===== src/rtl/keypad_pkg.sv =====
// Shared definitions for the 4x4 keypad scanner: register map, field positions,
// scan FSM states and the event-encoding helper.
package keypad_pkg;

  localparam logic [1:0] REG_CTRL   = 2'd0;
  localparam logic [1:0] REG_STATUS = 2'd1;
  localparam logic [1:0] REG_EVENT  = 2'd2;
  localparam logic [1:0] REG_KEYMAP = 2'd3;

  localparam int CTRL_EN     = 0;
  localparam int CTRL_IRQ_EN = 1;

  localparam int ST_NONEMPTY = 0;
  localparam int ST_FULL     = 1;
  localparam int ST_OVF      = 2;
  localparam int ST_CNT_LSB  = 4;

  localparam int EVT_VALID = 8;
  localparam int EVT_REL   = 4;
  localparam int EVT_W     = 5;

  typedef enum logic [1:0] {
    IDLE   = 2'd0,
    DRIVE  = 2'd1,
    UPDATE = 2'd2
  } scan_state_e;

  // Index of the lowest set bit; events drain in ascending key order
  function automatic logic [3:0] first_set(input logic [15:0] v);
    logic [3:0] idx;
    idx = 4'd0;
    for (int i = 15; i >= 0; i--) begin
      if (v[i]) idx = 4'(i);
    end
    return idx;
  endfunction

endpackage


===== src/rtl/keypad_evt_fifo.sv =====
// Synchronous event FIFO; a pop frees a slot for a push in the same cycle even when full.
module keypad_evt_fifo #(
  parameter int DEPTH = 8,
  parameter int WIDTH = 5
) (
  input  logic                     clk,
  input  logic                     rst,
  input  logic                     push,
  input  logic                     pop,
  input  logic [WIDTH-1:0]         wdata,
  output logic [WIDTH-1:0]         rdata,
  output logic                     full,
  output logic                     empty,
  output logic [$clog2(DEPTH):0]   count
);

  localparam int AW = $clog2(DEPTH);
  localparam logic [AW:0] FULL_CNT = (AW+1)'(DEPTH);

  logic [WIDTH-1:0] mem_r [DEPTH];
  logic [AW-1:0]    wr_ptr_r;
  logic [AW-1:0]    rd_ptr_r;
  logic [AW:0]      count_r;
  logic             do_pop_s;
  logic             do_push_s;

  assign do_pop_s  = pop & (count_r != (AW+1)'(0));
  assign do_push_s = push & ((count_r != FULL_CNT) | do_pop_s);

  assign rdata = mem_r[rd_ptr_r];
  assign full  = (count_r == FULL_CNT);
  assign empty = (count_r == (AW+1)'(0));
  assign count = count_r;

  // Storage array, written on accepted pushes
  always_ff @(posedge clk) begin
    if (do_push_s) mem_r[wr_ptr_r] <= wdata;
  end

  // Pointers and occupancy
  always_ff @(posedge clk or posedge rst) begin
    if (rst) begin
      wr_ptr_r <= AW'(0);
      rd_ptr_r <= AW'(0);
      count_r  <= (AW+1)'(0);
    end else begin
      if (do_push_s) wr_ptr_r <= wr_ptr_r + AW'(1);
      if (do_pop_s)  rd_ptr_r <= rd_ptr_r + AW'(1);
      case ({do_push_s, do_pop_s})
        2'b10:   count_r <= count_r + (AW+1)'(1);
        2'b01:   count_r <= count_r - (AW+1)'(1);
        default: count_r <= count_r;
      endcase
    end
  end

endmodule


===== src/rtl/keypad_scan_ctrl.sv =====
// 4x4 keypad scanner with debounce, event FIFO, APB register file and level IRQ.
// Define KEYPAD_RELEASE_EVT_EN to also queue key-release events.
module keypad_scan_ctrl #(
  parameter int SCAN_DIV   = 1000,
  parameter int DEB_FRAMES = 3,
  parameter int FIFO_DEPTH = 8
) (
  input  logic        clk,
  input  logic        rst,
  input  logic [3:0]  col_in,
  output logic [3:0]  row,
  input  logic        PSEL,
  input  logic        PENABLE,
  input  logic        PWRITE,
  input  logic [3:0]  PADDR,
  input  logic [31:0] PWDATA,
  output logic [31:0] PRDATA,
  output logic        PREADY,
  output logic        KeyIRQ
);
  import keypad_pkg::*;

  localparam int DW = $clog2(SCAN_DIV);
  localparam int CW = $clog2(FIFO_DEPTH) + 1;
  localparam logic [DW-1:0] DWELL_MAX = DW'(SCAN_DIV - 1);
  localparam logic [1:0]    DEB_LAST  = 2'(DEB_FRAMES - 1);

  logic [3:0]       col_meta_r, col_sync_r;
  scan_state_e      state_r;
  logic [1:0]       row_idx_r;
  logic [DW-1:0]    dwell_r;
  logic [3:0]       row_r;
  logic [15:0]      frame_r, map_r, pend_r;
  logic [1:0]       cnt_r [16];
  logic             deb_done_r;
  logic [1:0]       ctrl_r;
  logic             ovf_r, irq_r;

  logic [15:0]      tog_s, map_nxt_s, pend_new_s, pend_rest_s;
  logic [1:0]       cnt_nxt_s [16];
  logic [3:0]       push_key_s;
  logic             rel_s, push_s, pop_s, full_s, empty_s;
  logic             access_s, wr_s, rd_s;
  logic [EVT_W-1:0] evt_s, head_s;
  logic [CW-1:0]    count_s;
  logic [4:0]       cnt_ext_s;
  logic             unused_s;

  assign access_s = PSEL & PENABLE;
  assign wr_s     = access_s & PWRITE;
  assign rd_s     = access_s & ~PWRITE;
  assign pop_s    = rd_s & (PADDR[3:2] == REG_EVENT) & ~empty_s;

  assign push_key_s  = first_set(pend_r);
  assign pend_rest_s = pend_r & ~(16'd1 << push_key_s);
  assign push_s      = (state_r == UPDATE) & deb_done_r & (pend_r != 16'd0);
  assign evt_s       = {rel_s, push_key_s};
  assign cnt_ext_s   = 5'(count_s);
  assign unused_s    = ^{PADDR[1:0], PWDATA[31:3], cnt_ext_s[4]};

`ifdef KEYPAD_RELEASE_EVT_EN
  assign pend_new_s = tog_s;
  assign rel_s      = ~map_r[push_key_s];
`else
  assign pend_new_s = tog_s & map_nxt_s;
  assign rel_s      = 1'b0;
`endif

  assign row    = row_r;
  assign KeyIRQ = irq_r;
  assign PREADY = 1'b1;

  keypad_evt_fifo #(.DEPTH(FIFO_DEPTH), .WIDTH(EVT_W)) u_fifo (
    .clk   (clk),
    .rst   (rst),
    .push  (push_s),
    .pop   (pop_s),
    .wdata (evt_s),
    .rdata (head_s),
    .full  (full_s),
    .empty (empty_s),
    .count (count_s)
  );

  // Column double-flop synchroniser
  always_ff @(posedge clk or posedge rst) begin
    if (rst) begin
      col_meta_r <= 4'd0;
      col_sync_r <= 4'd0;
    end else begin
      col_meta_r <= col_in;
      col_sync_r <= col_meta_r;
    end
  end

  // Per-key debounce decision for the frame just captured
  always_comb begin
    tog_s = 16'd0;
    for (int k = 0; k < 16; k++) begin
      cnt_nxt_s[k] = 2'd0;
      if (frame_r[k] == map_r[k]) begin
        cnt_nxt_s[k] = 2'd0;
      end else if (cnt_r[k] == DEB_LAST) begin
        tog_s[k] = 1'b1;
      end else begin
        cnt_nxt_s[k] = cnt_r[k] + 2'd1;
      end
    end
    map_nxt_s = map_r ^ tog_s;
  end

  // Scan sequencer: row drive, frame capture, debounce and event drain
  always_ff @(posedge clk or posedge rst) begin
    if (rst) begin
      state_r    <= IDLE;
      row_r      <= 4'd0;
      row_idx_r  <= 2'd0;
      dwell_r    <= DW'(0);
      frame_r    <= 16'd0;
      map_r      <= 16'd0;
      pend_r     <= 16'd0;
      deb_done_r <= 1'b0;
      for (int k = 0; k < 16; k++) cnt_r[k] <= 2'd0;
    end else if (!ctrl_r[CTRL_EN]) begin
      state_r    <= IDLE;
      row_r      <= 4'd0;
      row_idx_r  <= 2'd0;
      dwell_r    <= DW'(0);
      frame_r    <= 16'd0;
      pend_r     <= 16'd0;
      deb_done_r <= 1'b0;
      for (int k = 0; k < 16; k++) cnt_r[k] <= 2'd0;
    end else begin
      case (state_r)
        IDLE: begin
          state_r   <= DRIVE;
          row_idx_r <= 2'd0;
          dwell_r   <= DWELL_MAX;
          row_r     <= 4'b0001;
        end
        DRIVE: begin
          if (dwell_r == DW'(0)) begin
            frame_r[{row_idx_r, 2'b00} +: 4] <= col_sync_r;
            if (row_idx_r == 2'd3) begin
              state_r    <= UPDATE;
              row_r      <= 4'd0;
              deb_done_r <= 1'b0;
            end else begin
              row_idx_r <= row_idx_r + 2'd1;
              row_r     <= {row_r[2:0], 1'b0};
              dwell_r   <= DWELL_MAX;
            end
          end else begin
            dwell_r <= dwell_r - DW'(1);
          end
        end
        UPDATE: begin
          // First cycle commits the debounce; later cycles push one event each
          if (!deb_done_r) begin
            map_r <= map_nxt_s;
            cnt_r <= cnt_nxt_s;
            if (pend_new_s == 16'd0) begin
              state_r   <= DRIVE;
              row_idx_r <= 2'd0;
              dwell_r   <= DWELL_MAX;
              row_r     <= 4'b0001;
            end else begin
              pend_r     <= pend_new_s;
              deb_done_r <= 1'b1;
            end
          end else begin
            pend_r <= pend_rest_s;
            if (pend_rest_s == 16'd0) begin
              state_r    <= DRIVE;
              row_idx_r  <= 2'd0;
              dwell_r    <= DWELL_MAX;
              row_r      <= 4'b0001;
              deb_done_r <= 1'b0;
            end
          end
        end
        default: state_r <= IDLE;
      endcase
    end
  end

  // Control, sticky overflow and interrupt registers
  always_ff @(posedge clk or posedge rst) begin
    if (rst) begin
      ctrl_r <= 2'd0;
      ovf_r  <= 1'b0;
      irq_r  <= 1'b0;
    end else begin
      if (wr_s && (PADDR[3:2] == REG_CTRL)) ctrl_r <= PWDATA[1:0];
      if (push_s && full_s && !pop_s) begin
        ovf_r <= 1'b1;
      end else if (wr_s && (PADDR[3:2] == REG_STATUS) && PWDATA[ST_OVF]) begin
        ovf_r <= 1'b0;
      end
      irq_r <= ctrl_r[CTRL_IRQ_EN] & (~empty_s | ovf_r);
    end
  end

  // Register read mux
  always_comb begin
    PRDATA = 32'd0;
    case (PADDR[3:2])
      REG_CTRL:   PRDATA = {30'd0, ctrl_r};
      REG_STATUS: PRDATA = {24'd0, cnt_ext_s[3:0], 1'b0, ovf_r, full_s, ~empty_s};
      REG_EVENT:  PRDATA = empty_s ? 32'd0 : {23'd0, 1'b1, 3'd0, head_s};
      REG_KEYMAP: PRDATA = {16'd0, map_r};
      default:    PRDATA = 32'd0;
    endcase
  end

endmodule


===== config.mk =====
export PLATFORM = ihp-sg13g2
export DESIGN_NAME = keypad_scan_ctrl
export DESIGN_NICKNAME = d
export VERILOG_FILES = /design/src/rtl/keypad_pkg.sv /design/src/rtl/keypad_evt_fifo.sv /design/src/rtl/keypad_scan_ctrl.sv
export SDC_FILE = /design/constraint.sdc
export NUM_CORES = 1
export LEC_CHECK = 0
export ABC_CLOCK_PERIOD_IN_PS = 4200
export BUFFER_PORTS_ARGS = -buffer_cell sg13g2_buf_1
export CAP_MARGIN = 0
export CORE_MARGIN = 17
export CORE_UTILIZATION = 48
export CTS_BUF_LIST = sg13g2_buf_8
export DETAILED_ROUTE_END_ITERATION = 16
export PLACE_DENSITY = 0.76
export SKIP_CTS_REPAIR_TIMING = 1
export SLEW_MARGIN = 20
export SYNTH_ARGS = -nofsm -noshare
export SYNTH_HDL_FRONTEND = slang
export SYNTH_SLANG_ARGS = --single-unit

===== constraint.sdc =====
create_clock -name clk -period 4.2 [get_ports clk]
set_clock_uncertainty 0.2 [all_clocks]
set_input_delay 0.63 -clock clk [delete_from_list [all_inputs] [get_ports clk]]
set_output_delay 0.63 -clock clk [all_outputs]
set_load 0.1 [all_outputs]

Yosys cells after proc, flatten, opt, wreduce, memory -nomap -nowiden:

Memories as Yosys holds them, arrays and structs flattened.
Cells that the tools add are included.

* input bits: 45
* ROM bits: 0
* logic and storage cells: 291
* flip-flop bits (word level): 121
* bits in latches: 0
* output and inout port bits: 38
* memories: 1
* RAM bits: 32

* $add $sub $neg: 23
* multipliers: 0
* eq/ne operators: 55
* shift-type cells: 3
* mux-type cells: 133
* order comparisons: 0
* reduce and logical (&&, ||, !) cells: 25
* bitwise operators: 19
* divide/modulo/power cells: 0

Memories
* u_fifo.mem_r: words 8, width 4, read ports 1, clocked after memory_dff 0, write ports 1, line keypad_evt_fifo.sv:20 `logic [WIDTH-1:0] mem_r [DEPTH];`

Operators by type and width (count)
* 32-bit case mux with 4 select lines: 1
* 16-bit two-way mux: 7
* 32-bit two-way mux: 3
* 2-bit two-way mux: 44
* 4-bit two-way mux: 22
* 10-bit two-way mux: 6
* 2-bit equality test, second input constant: 21
* 1-bit two-way mux: 42
* 2-bit by 1-bit adder with 2-bit output, second input constant: 17
* 16-bit AND: 2
* 16-bit logical NOT: 2
* 10-bit case mux with 3 select lines: 1
* 16-bit bitwise mux: 1
* 1-bit equality test: 16
* 16-bit inverter: 1
* 16-bit nonzero test: 1
* 4-bit by 6-bit variable shift with 16-bit output, first input constant: 1
* 4-bit by 6-bit indexed part select with 16-bit output: 1
* 1-bit by 4-bit left shift with 16-bit output, first input constant: 1
* 16-bit bitwise XOR: 1
* 3-bit inequality test, second input constant: 4
* 2-bit case mux with 3 select lines: 2
* 4-bit case mux with 3 select lines: 1
* 4-bit AND reduction: 3
* 29 further kinds: 57

Depth between registers and ports, before layout:

Gate-level depths: netlist of the first run.

* depth after elaboration: 24
* gate-level depth with buffers: 13
* gate-level depth less buffers: 9

By module:

A second synthesis of the first run with hierarchy kept.

* cell total of the unflattened synthesis: 868
* area total of the unflattened synthesis: 15543.1 um^2

Modules (own cells, without submodules)
* keypad_scan_ctrl: seq. area each 5437.8 um^2, area an instance 11096.1 um^2, times used 1, cells each 692
* keypad_evt_fifo: seq. area each 2449.4 um^2, area an instance 4447.1 um^2, times used 1, cells each 176

Worst setup path before layout of the first run:

Ideal clock, no wire load.

* path type: input -> register
* from: input PADDR[3]
* to: memory u_fifo.mem_r[3][3] in the netlist's numbering
* data required time: 3.882 ns
* slack: 1.879 ns
* arrival: 2.003 ns
* library setup time: 0.118 ns
* cell stages on the path: 11
* cell sequence: buf_1 > inv_1 > nor3_2 > and4_1 > buf_2 > o21ai_1 > nor2_1 > nand2_1 > or2_1 > buf_1 > mux2_1

* word-level cells in the longest chain between the ends: 8

Ends and longest elaborated chain
* start: declaration: line keypad_scan_ctrl.sv:15 `input logic [3:0] PADDR,`
* 2-bit equality test: line keypad_scan_ctrl.sv:52 `assign pop_s = rd_s & (PADDR[3:2] == REG_EVENT) & ~empty_s;`
* 1-bit AND (2 in series): line keypad_scan_ctrl.sv:52
* 1-bit AND: line keypad_evt_fifo.sv:27 `assign do_pop_s = pop & (count_r != (AW+1)'(0));`
* 1-bit bitwise OR: line keypad_evt_fifo.sv:28 `assign do_push_s = push & ((count_r != FULL_CNT) | do_pop_s);`
* 1-bit AND: line keypad_evt_fifo.sv:28
* 1-bit two-way mux: line keypad_evt_fifo.sv:37 `if (do_push_s) mem_r[wr_ptr_r] <= wdata;`
* 1-bit two-way mux (not written as such): line keypad_evt_fifo.sv:37
* end: declaration: line keypad_evt_fifo.sv:20

No other way between the ends.

Worst setup path after layout of the first run:

* from: register u_fifo.rd_ptr_r[0]
* to: output PRDATA[0]

* word-level cells in the longest chain between the ends: 3

Ends and longest elaborated chain
* start: declaration: line keypad_evt_fifo.sv:22 `logic [AW-1:0] rd_ptr_r;`
* start signal: assignment: line keypad_evt_fifo.sv:48 `if (do_pop_s) rd_ptr_r <= rd_ptr_r + AW'(1);`
* memory read 8 x 4 bit
* 9-bit two-way mux: line keypad_scan_ctrl.sv:210 `REG_EVENT: PRDATA = empty_s ? 32'd0 : {23'd0, 1'b1, 3'd0, head_s};`
* 32-bit case mux with 4 select lines: line keypad_scan_ctrl.sv:207 `case (PADDR[3:2])`
* end: declaration: line keypad_scan_ctrl.sv:17 `output logic [31:0] PRDATA,`

No other way between the ends. The select of a mux whose other input is x is not followed.

==> run summary, run 1 <==
Status = complete, but fails checks
Failing checks = negative hold slack, max-fanout violations
Row count = 46
Final Cycle Share = 65.4%
Max clock buf depth = 3
Floorplan core area = 30,800 sq um
Synth warnings = 1
CTS tree = done
Fin. Hold Viols = 2
Congestion Overflow GR = 0
Drc violations = 0
First-pass GRT wire length = 40,700 um
Commonest non-fill, non-tap cell in the layout = dfrbpq_1
Leak pwr = 984 nW
Tap cells = 0
RSZ-0062 raised after global routing = false
Synth cell types = 40
Syn_area_per_cell = 17.3 sq um
Antenna Nets Post-Route = 0
Setup TNS = 0 ns
CP Class = reg -> out
Worst EP arrival = 1.92 ns
Sequential cell area fraction in the yosys report = 49.5%
Min Clock Period, post-route = 2.75 ns
Top Ports = 83
Commonest cells after routing, fill and taps aside = 153 x dfrbpq_1, 99 x nand2_1, 89 x buf_1
Min-delay worst type = reg -> reg
ANT cells = 0
Share of cells above drive strength 1 = 6.68%
Worst EP required = 3.37 ns
Synth Cell Area = 15,200 sq um
Initial antenna violation count = 0
Drt first pass iters = 4
Largest net degree at the start of global routing = 17
Clock transition at the registers of the reported paths = 0.02 ns
Number of buffers inserted by port buffering = 34
CTS root buf = buf_8
Hold_ws = -0.00426 ns
Worst vdd ir = 3.87 mV
Die Area = 44,800 sq um
Cell area after layout = 16,500 sq um
Setup-failing EPs final = 0
DR WL/cell = 25.6 um
Die Wd = 212 um
CP Max Fanout = 6
Final HPWL DP = 19,000 um
Worst slew margin = 78.9%
Clk Latency, worst-skew pair = 0.30 ns
Post-Syn Instances = 875
Vias in the first global route = 6,418
Total CTS buffers = 49
Maxcap violations = 0
Kind of end point of the critical path = output port
Placer Congestion = 0.476
Max-fanout violation count = 1
Nets = 1,028
Initial Util = 49.2%
Die H = 212 um
Final WL = 25,300 um
Layout area overhead = 9.10%
Crit start category = register
Non-filler cells, final = 988
Power density over the cells = 243 nW/um^2
Clock sinks = 153
Vias per cell = 6.34
GR Util All Layers = 7.61%
H-tree depth = 5
Achievable Freq = 364 MHz
Vias = 6,262
Initial DRC count = 388
Final core occ = 53.7%
Placed standard-cell area = 15,300 sq um
Seq cells post-synth = 153
Max Slew Vio Count = 0
Top_reg_cell synth = dfrbpq_1
Worst slew pin tran = 0.529 ns
DP Cell Count = 930
## worst paths after layout
kind	slack (ns)	start	to	depth (start not counted)
worst max register to register	1.73	pend_r[7]	dwell_r[1]	11
worst min-delay path	-0.004	col_meta_r[0]	col_sync_r[0]	0
worst max-delay path	1.45	u_fifo.rd_ptr_r[0]	PRDATA[0]	6
worst min register to register	-0.004	col_meta_r[0]	col_sync_r[0]	0
max in group asynchronous	2.43	rst	u_fifo.count[3]	6
min in group asynchronous	0.47	rst	cnt_r[4]	2
## kinds of logic (layout without fill, tap and decap cells)
logic type	after synthesis	in the layout	synth area share, %
AND/OR/NAND/NOR	357	357	21.1
AO/OA/AOI/OAI	165	165	11.2
flip-flops	153	153	49.5
buffers and inverters	103	169	6.31
multiplexers	68	68	9.33
XOR/XNOR	27	27	2.59
other	2	49	0.0958
## state kept, by name, summed over array words and instances, names as in the netlist, 2 cells and up
register / count
u_fifo.mem_r: 32
row: 4
u_fifo.rd_ptr_r: 3
pend_r: 16
frame_r: 16
u_fifo.wr_ptr_r: 3
col_sync_r: 4
dwell_r: 10
u_fifo.count: 4
col_meta_r: 4
ctrl_r: 2
cnt_r: 32
row_idx_r: 2
map_r: 16
state_r: 2
## worst max-delay path: stages, from the launching register on
cell	delay (ns)
dfrbpq_1	0.31
buf_1	0.32
mux4_1	0.28
nand2b_1	0.08
a21oi_1	0.09
mux4_1	0.19
buf_1	0.35
## where the power goes
part | total [mW] | internal [mW] | switching, mW
combinational | 0.524 | 0.218 | 0.306
clock | 1.31 | 0.857 | 0.453
sequential | 2.18 | 2.11 | 0.0654
## through the flow
stage | worst slack (ns) | power (mW)
floorplan | 1.09 | 2.64
global placement | 1.53 | 2.70
detailed placement | 1.51 | 2.72
CTS | 1.40 | 4.02
global route | 1.34 | 4.14
finish | 1.45 | 4.01
## cells in the mapped netlist, types with 22 or more instances
cell type  count  share of area, %
nor2b_1       22               1.3
nor3_1        37               2.2
mux2_1        59               7.1
and2_1        23               1.4
nand3_1       26               1.6
dfrbpq_1     153                49
a21o_1        34               2.8
buf_1         55               2.6
nand2_1       99               4.7
nor2_1        48               2.3
nand2b_1      38               2.3
o21ai_1       69               4.1
a21oi_1       44               2.6
## area by class of cell
type / count / area [sq um]
timing repair buffer: 91 / 679
tie: 49 / 356
clock inverter: 7 / 38.1
fill: 1659 / 14300
sequential: 153 / 7500
inverter: 22 / 122
clock buffer: 49 / 1160
multi-input combinational: 617 / 6690
## metal layers
metal,wire length (um),track usage (%),up-vias
Metal5,21,0,-
Metal4,575,0,3
Metal3,10700,11.7,115
Metal2,13900,19.6,2847
Metal1,-,-,3297
(Power assumes the default switching activity.)
==> inputs of run 2 (changes only) <==
--- a/config.mk
+++ b/config.mk
@@ -5,14 +5,14 @@
 export SDC_FILE = /design/constraint.sdc
 export NUM_CORES = 1
 export LEC_CHECK = 0
-export ABC_CLOCK_PERIOD_IN_PS = 4200
+export ABC_CLOCK_PERIOD_IN_PS = 2300
 export BUFFER_PORTS_ARGS = -buffer_cell sg13g2_buf_1
 export CAP_MARGIN = 0
 export CORE_MARGIN = 17
 export CORE_UTILIZATION = 48
 export CTS_BUF_LIST = sg13g2_buf_8
 export DETAILED_ROUTE_END_ITERATION = 16
-export PLACE_DENSITY = 0.76
+export PLACE_DENSITY = 0.79
 export SKIP_CTS_REPAIR_TIMING = 1
 export SLEW_MARGIN = 20
 export SYNTH_ARGS = -nofsm -noshare
==> constraint.sdc (replaced) <==
create_clock -name clk -period 2.3 [get_ports clk]
set_clock_uncertainty 0.2 [all_clocks]
set_input_delay 0.345 -clock clk [delete_from_list [all_inputs] [get_ports clk]]
set_output_delay 0.345 -clock clk [all_outputs]
set_load 0.1 [all_outputs]
==> run summary, run 2 (same netlist as run 1, synthesis figures left out) <==
Metal2 wire length = 14,000 um (was 13,900 um)
Max Slew Vio Count = 0 (unchanged)
Metal4 routed WL = 1160 um (was 575 um)
Placer Congestion = 0.493 (was 0.476)
CP Max Fanout = 8 (was 6)
Crit start category = register (unchanged)
Routed length on Metal3 = 11,100 um (was 10,700 um)
Final HPWL DP = 19,200 um (was 19,000 um)
Drc violations = 0 (unchanged)
Initial antenna violation count = 0 (unchanged)
Final Cycle Share = 97.2%
Worst vdd ir = 8.32 mV (was 3.87 mV)
Internal = 5.85 mW (was 3.19 mW)
Area of the multi-input gates = 6700 sq um (was 6690 sq um)
Hold_ws = -0.00327 ns (was -0.00426 ns)
Final WL = 26,300 um (was 25,300 um)
Metal2 Use GR = 19.8% (was 19.6%)
Achievable Freq = 447 MHz
Max-fanout violation count = 1 (unchanged)
Leak pwr = 967 nW (was 984 nW)
Floorplan core area = 30,800 sq um (unchanged)
Sw Pwr = 1.51 mW (was 0.824 mW)
GRT Metal3 Usage = 12.1% (was 11.7%)
Nets = 1,065 (was 1,028)
Fin. Hold Viols = 2 (unchanged)
Switching Share = 20.5% (about the same)
Critical R2R Launch = pend_r[3] (was pend_r[7])
Commonest cells after routing, fill and taps aside = 146 x dfrbpq_1, 101 x buf_1, 99 x nand2_1 (was 153 x dfrbpq_1, 99 x nand2_1, 89 x buf_1)
Min-delay worst type = reg -> reg (unchanged)
Comb power frac = 13.2% (was 13.1%)
Placed standard-cell area = 15,600 sq um (was 15,300 sq um)
Worst slew pin tran = 0.428 ns (was 0.529 ns)
Worst Hold Depth = 0 (unchanged)
Register share of total power = 54.3% (was 54.2%)
Tap cells = 0 (unchanged)
Worst EP required = 2.29 ns (was 3.37 ns)
Layout area overhead = 11.8% (was 9.10%)
Max clock buf depth = 3 (unchanged)
Clock share of power = 32.4% (was 32.7%)
Clock transition at the registers of the reported paths = 0.03 ns (was 0.02 ns)
Initial DRC count = 429 (was 388)
Vias in the first global route = 6,646 (was 6,418)
Congestion Overflow GR = 0 (unchanged)
R2R setup slack = 0.06 ns (was 1.73 ns)
Number of buffers inserted by port buffering = 34 (unchanged)
Maxcap violations = 0 (unchanged)
Vias per cell = 6.45 (was 6.34)
CTS root buf = buf_8 (unchanged)
Fill cells = 1,642 (was 1,659)
Total CTS buffers = 49 (unchanged)
Hold Path End = col_sync_r[2] (was col_sync_r[0])
Worst slew margin = 82.9% (was 78.9%)
Biggest regs = cnt_r: 32 flops, u_fifo.mem_r: 32 flops (unchanged)
RR Endpoint = dwell_r[1] (unchanged)
CP Class = reg -> reg (was reg -> out)
Metal4 usage = 0.266% (was 0%)
DR WL/cell = 25.7 um (was 25.6 um)
Kind of end point of the critical path = register (was output port)
H-tree depth = 5 (unchanged)
Die Wd = 212 um (unchanged)
Cell area after layout = 17,000 sq um (was 16,500 sq um)
Failing checks = negative hold slack, max-fanout violations (unchanged)
First-pass GRT wire length = 41,900 um (was 40,700 um)
Setup-failing EPs final = 0 (unchanged)
HP Start = col_meta_r[2] (was col_meta_r[0])
Die Area = 44,800 sq um (unchanged)
Worst EP arrival = 2.22 ns (was 1.92 ns)
Clock sinks = 153 (unchanged)
Power density over the cells = 434 nW/um^2 (was 243 nW/um^2)
GR Util All Layers = 7.82% (was 7.61%)
Vias = 6,607 (was 6,262)
Status = complete, but fails checks (unchanged)
ANT cells = 0 (unchanged)
Min Clock Period, post-route = 2.24 ns
Busiest layer in global routing = Metal2 (unchanged)
Top Ports = 83 (unchanged)
Reg2reg path depth = 11 (unchanged)
Antenna Nets Post-Route = 0 (unchanged)
Die H = 212 um (unchanged)
Register Area = 7510 sq um (was 7500 sq um)
Row count = 46 (unchanged)
Share of cells above drive strength 1 = 9.56% (was 6.68%)
Largest net degree at the start of global routing = 17 (unchanged)
Drt first pass iters = 5 (was 4)
CTS tree = done (unchanged)
Initial Util = 49.2% (unchanged)
Clk Latency, worst-skew pair = 0.30 ns (about the same)
Commonest non-fill, non-tap cell in the layout = dfrbpq_1 (unchanged)
[run 2: cell count changes in the layout (fill, tap and decap cells not counted), sizes merged]
cell	change
dlygate4sd3	+3
buf	+34
[run 2: worst max-delay path by stage]
stage              start    endpoint  slack [ns]  cells after the start
2_1_floorplan  pend_r[6]      row[1]        0.20                     13
3_3_place_gp   pend_r[6]  dwell_r[5]         0.1                     11
3_5_place_dp   pend_r[0]  dwell_r[1]        0.05                     11
4_1_cts        pend_r[0]  dwell_r[1]        0.04                     11
5_1_grt        pend_r[0]  dwell_r[5]       -0.05                     11
6_report       pend_r[3]  dwell_r[1]        0.06                     11
[run 2: power groups by stage]
stage	registers [mW]	clock network, mW	logic, mW
after floorplan	4.00	0	0.811
after global placement	4.02	0	0.952
after detailed placement	4.03	0	0.963
after CTS	4.00	2.40	0.966
after global routing	4.02	2.52	1.05
final	4.00	2.39	0.973
[run 2: cell type report]
type / count / area share [%]
flip-flops and latches: 153 / 44.3
multi-input cells: 617 / 39.6
clock buffers: 49 / 6.82
repair buffers: 128 / 6.28
tie cells: 49 / 2.10
inverters: 22 / 0.728
clock inverters: 7 / 0.225
[run 2: layer usage]
layer	part of all wire, %	up-vias
Metal5	0.22	-
Metal2	53	3026
Metal1	-	3373
Metal4	4.4	11
Metal3	42	197
[run 2: worst max-delay path, cell delays in order (launching register included)]
cell and delay [ns]:
dfrbpq_1 0.27, nor4_2 0.25, buf_1 0.15, inv_1 0.05
nor4_1 0.19, a21oi_1 0.13, o21ai_1 0.06, nand4_1 0.17
or4_1 0.27, buf_4 0.11, a221oi_1 0.16, a21o_1 0.10
[run 2: metrics by stage]
stage	power (mW)	utilization, %	setup TNS, ns	std cells	setup WS (ns)
global placement	4.97	50.5	0	952	0.0980
detailed placement	4.99	50.5	0	952	0.0504
finish	7.36	55.0	0	1025	0.0640
global route	7.59	55.0	-0.320	1025	-0.0518
CTS	7.36	54.4	0	1008	0.0446
floorplan	4.81	-	0	922	0.201
==> inputs of run 3 (changes only) <==
--- a/config.mk
+++ b/config.mk
@@ -12,6 +12,7 @@
 export CORE_UTILIZATION = 48
 export CTS_BUF_LIST = sg13g2_buf_8
 export DETAILED_ROUTE_END_ITERATION = 16
+export MAX_ROUTING_LAYER = Metal4
 export PLACE_DENSITY = 0.79
 export SKIP_CTS_REPAIR_TIMING = 1
 export SLEW_MARGIN = 20
==> run summary, run 3 (same netlist as run 1, synthesis figures left out) <==
Placer Congestion = 0.608 (was 0.493)
Number of buffers inserted by port buffering = 34 (unchanged)
Largest net degree at the start of global routing = 17 (unchanged)
Setup-failing EPs final = 0 (unchanged)
Biggest regs = cnt_r: 32 flops, u_fifo.mem_r: 32 flops (unchanged)
Max Slew Vio Count = 0 (unchanged)
CP Max Fanout = 8 (unchanged)
Vias per cell = 6.46 (was 6.45)
Fin. Hold Viols = 2 (unchanged)
Metal4 routed WL = 1090 um (was 1160 um)
Placed standard-cell area = 15,600 sq um (unchanged)
Routed length on Metal3 = 11,200 um (was 11,100 um)
Crit start category = register (unchanged)
Kind of end point of the critical path = register (unchanged)
Die Area = 44,800 sq um (unchanged)
Initial Util = 49.2% (unchanged)
Vias = 6,627 (was 6,607)
Die H = 212 um (unchanged)
Clk Latency, worst-skew pair = 0.30 ns (about the same)
Status = complete, but fails checks (unchanged)
Max-fanout violation count = 1 (unchanged)
Failing checks = negative hold slack, max-fanout violations (unchanged)
Internal = 5.85 mW (about the same)
Metal4 usage = 0.266% (unchanged)
Worst vdd ir = 8.28 mV (was 8.32 mV)
Vias in the first global route = 6,698 (was 6,646)
Congestion Overflow GR = 0 (unchanged)
Layout area overhead = 11.9% (was 11.8%)
GR Util All Layers = 10.8% (was 7.82%)
Worst slew pin tran = 0.430 ns (was 0.428 ns)
Total CTS buffers = 49 (unchanged)
Final core occ = 55.1% (was 55.0%)
Share of cells above drive strength 1 = 9.45% (was 9.56%)
Sw Pwr = 1.51 mW (about the same)
Floorplan core area = 30,800 sq um (unchanged)
Metal2 wire length = 14,000 um (about the same)
Tap cells = 0 (unchanged)
Commonest non-fill, non-tap cell in the layout = dfrbpq_1 (unchanged)
Worst slew margin = 82.9% (about the same)
Clock sinks = 153 (unchanged)
Metal2 Use GR = 19.7% (was 19.8%)
CTS root buf = buf_8 (unchanged)
Commonest cells after routing, fill and taps aside = 146 x dfrbpq_1, 103 x buf_1, 99 x nand2_1 (was 146 x dfrbpq_1, 101 x buf_1, 99 x nand2_1)
Initial antenna violation count = 0 (unchanged)
Final HPWL DP = 19,200 um (unchanged)
First-pass GRT wire length = 41,900 um (about the same)
Register share of total power = 54.4% (was 54.3%)
Final Cycle Share = 97.1% (was 97.2%)
Power density over the cells = 434 nW/um^2 (about the same)
Cell area after layout = 17,000 sq um (about the same)
Min Clock Period, post-route = 2.23 ns (was 2.24 ns)
Top Ports = 83 (unchanged)
H-tree depth = 5 (unchanged)
Antenna Nets Post-Route = 0 (unchanged)
Comb power frac = 13.2% (about the same)
Clock transition at the registers of the reported paths = 0.03 ns (about the same)
Worst EP required = 2.29 ns (about the same)
Maxcap violations = 0 (unchanged)
Worst EP arrival = 2.22 ns (about the same)
Busiest layer in global routing = Metal2 (unchanged)
Total power = 7.36 mW (about the same)
Max clock buf depth = 3 (unchanged)
ANT cells = 0 (unchanged)
Leak pwr = 967 nW (about the same)
CTS tree = done (unchanged)
Achievable Freq = 448 MHz (was 447 MHz)
Initial DRC count = 428 (was 429)
Setup TNS = 0 ns (unchanged)
Nets = 1,066 (was 1,065)
Die Wd = 212 um (unchanged)
Min-delay worst type = reg -> reg (unchanged)
Drt first pass iters = 4 (was 5)
Final WL = 26,300 um (about the same)
Clock share of power = 32.4% (about the same)
GRT Metal3 Usage = 12.1% (about the same)
Row count = 46 (unchanged)
Switching Share = 20.5% (about the same)
DR WL/cell = 25.6 um (was 25.7 um)
Drc violations = 0 (unchanged)
CP Class = reg -> reg (unchanged)
Hold_ws = -0.00326 ns (was -0.00327 ns)
==> run 3: cell count changes in the layout (fill, tap and decap cells not counted), sizes merged <==
cell  previous run  this run
buf            172       173
==> run 3: power groups by stage <==
stage	sequential, mW	clock [mW]	combinational, mW
4_1_cts	4.00	2.40	0.966
6_report	4.00	2.38	0.972
5_1_grt	4.02	2.52	1.05
3_5_place_dp	4.03	0	0.963
2_1_floorplan	4.00	0	0.811
3_3_place_gp	4.02	0	0.952
==> run 3: path summary, 6_finish.rpt <==
kind / from / to / slack, ns / depth (start not counted)
setup / recovery: pend_r[3] / dwell_r[1] / 0.07 / 11
max in group asynchronous: rst / cnt_r[12] / 1.16 / 5
min in group asynchronous: rst / row_idx_r[1] / 0.28 / 3
hold / removal: col_meta_r[2] / col_sync_r[2] / -0.003 / 0
hold reg to reg: col_meta_r[2] / col_sync_r[2] / -0.003 / 0
setup reg to reg: pend_r[3] / dwell_r[1] / 0.07 / 11
==> run 3: per-layer routing <==
| layer | part of all wire (%) | vias up |
|---|---|---|
| Metal1 | - | 3379 |
| Metal2 | 53 | 3061 |
| Metal3 | 43 | 187 |
| Metal4 | 4.1 | 0 |
| Metal5 | 0 | - |
==> run 3: layout make-up <==
cell class	count	area, sq um
timing repair buffer	129	1070
fill	1641	13800
inverter	22	123
clock buffer	49	1160
tie	49	356
multi-input combinational	617	6700
clock inverter	7	38.1
sequential	153	7510
==> run 3: per-stage QoR <==
| step | setup WS (ns) | cells |
|---|---|---|
| 2_1_floorplan | 0.201 | 922 |
| 3_3_place_gp | 0.0980 | 952 |
| 3_5_place_dp | 0.0504 | 952 |
| 4_1_cts | 0.0446 | 1008 |
| 5_1_grt | -0.0408 | 1026 |
| 6_report | 0.0674 | 1026 |
==> run 3: worst max-delay path, stage by stage (launching register included) <==
cell	delay (ns)
dfrbpq_1	0.26
nor4_2	0.25
buf_1	0.15
inv_1	0.05
nor4_1	0.20
a21oi_1	0.14
o21ai_1	0.06
nand4_1	0.17
or4_1	0.27
buf_4	0.11
a221oi_1	0.16
a21o_1	0.10
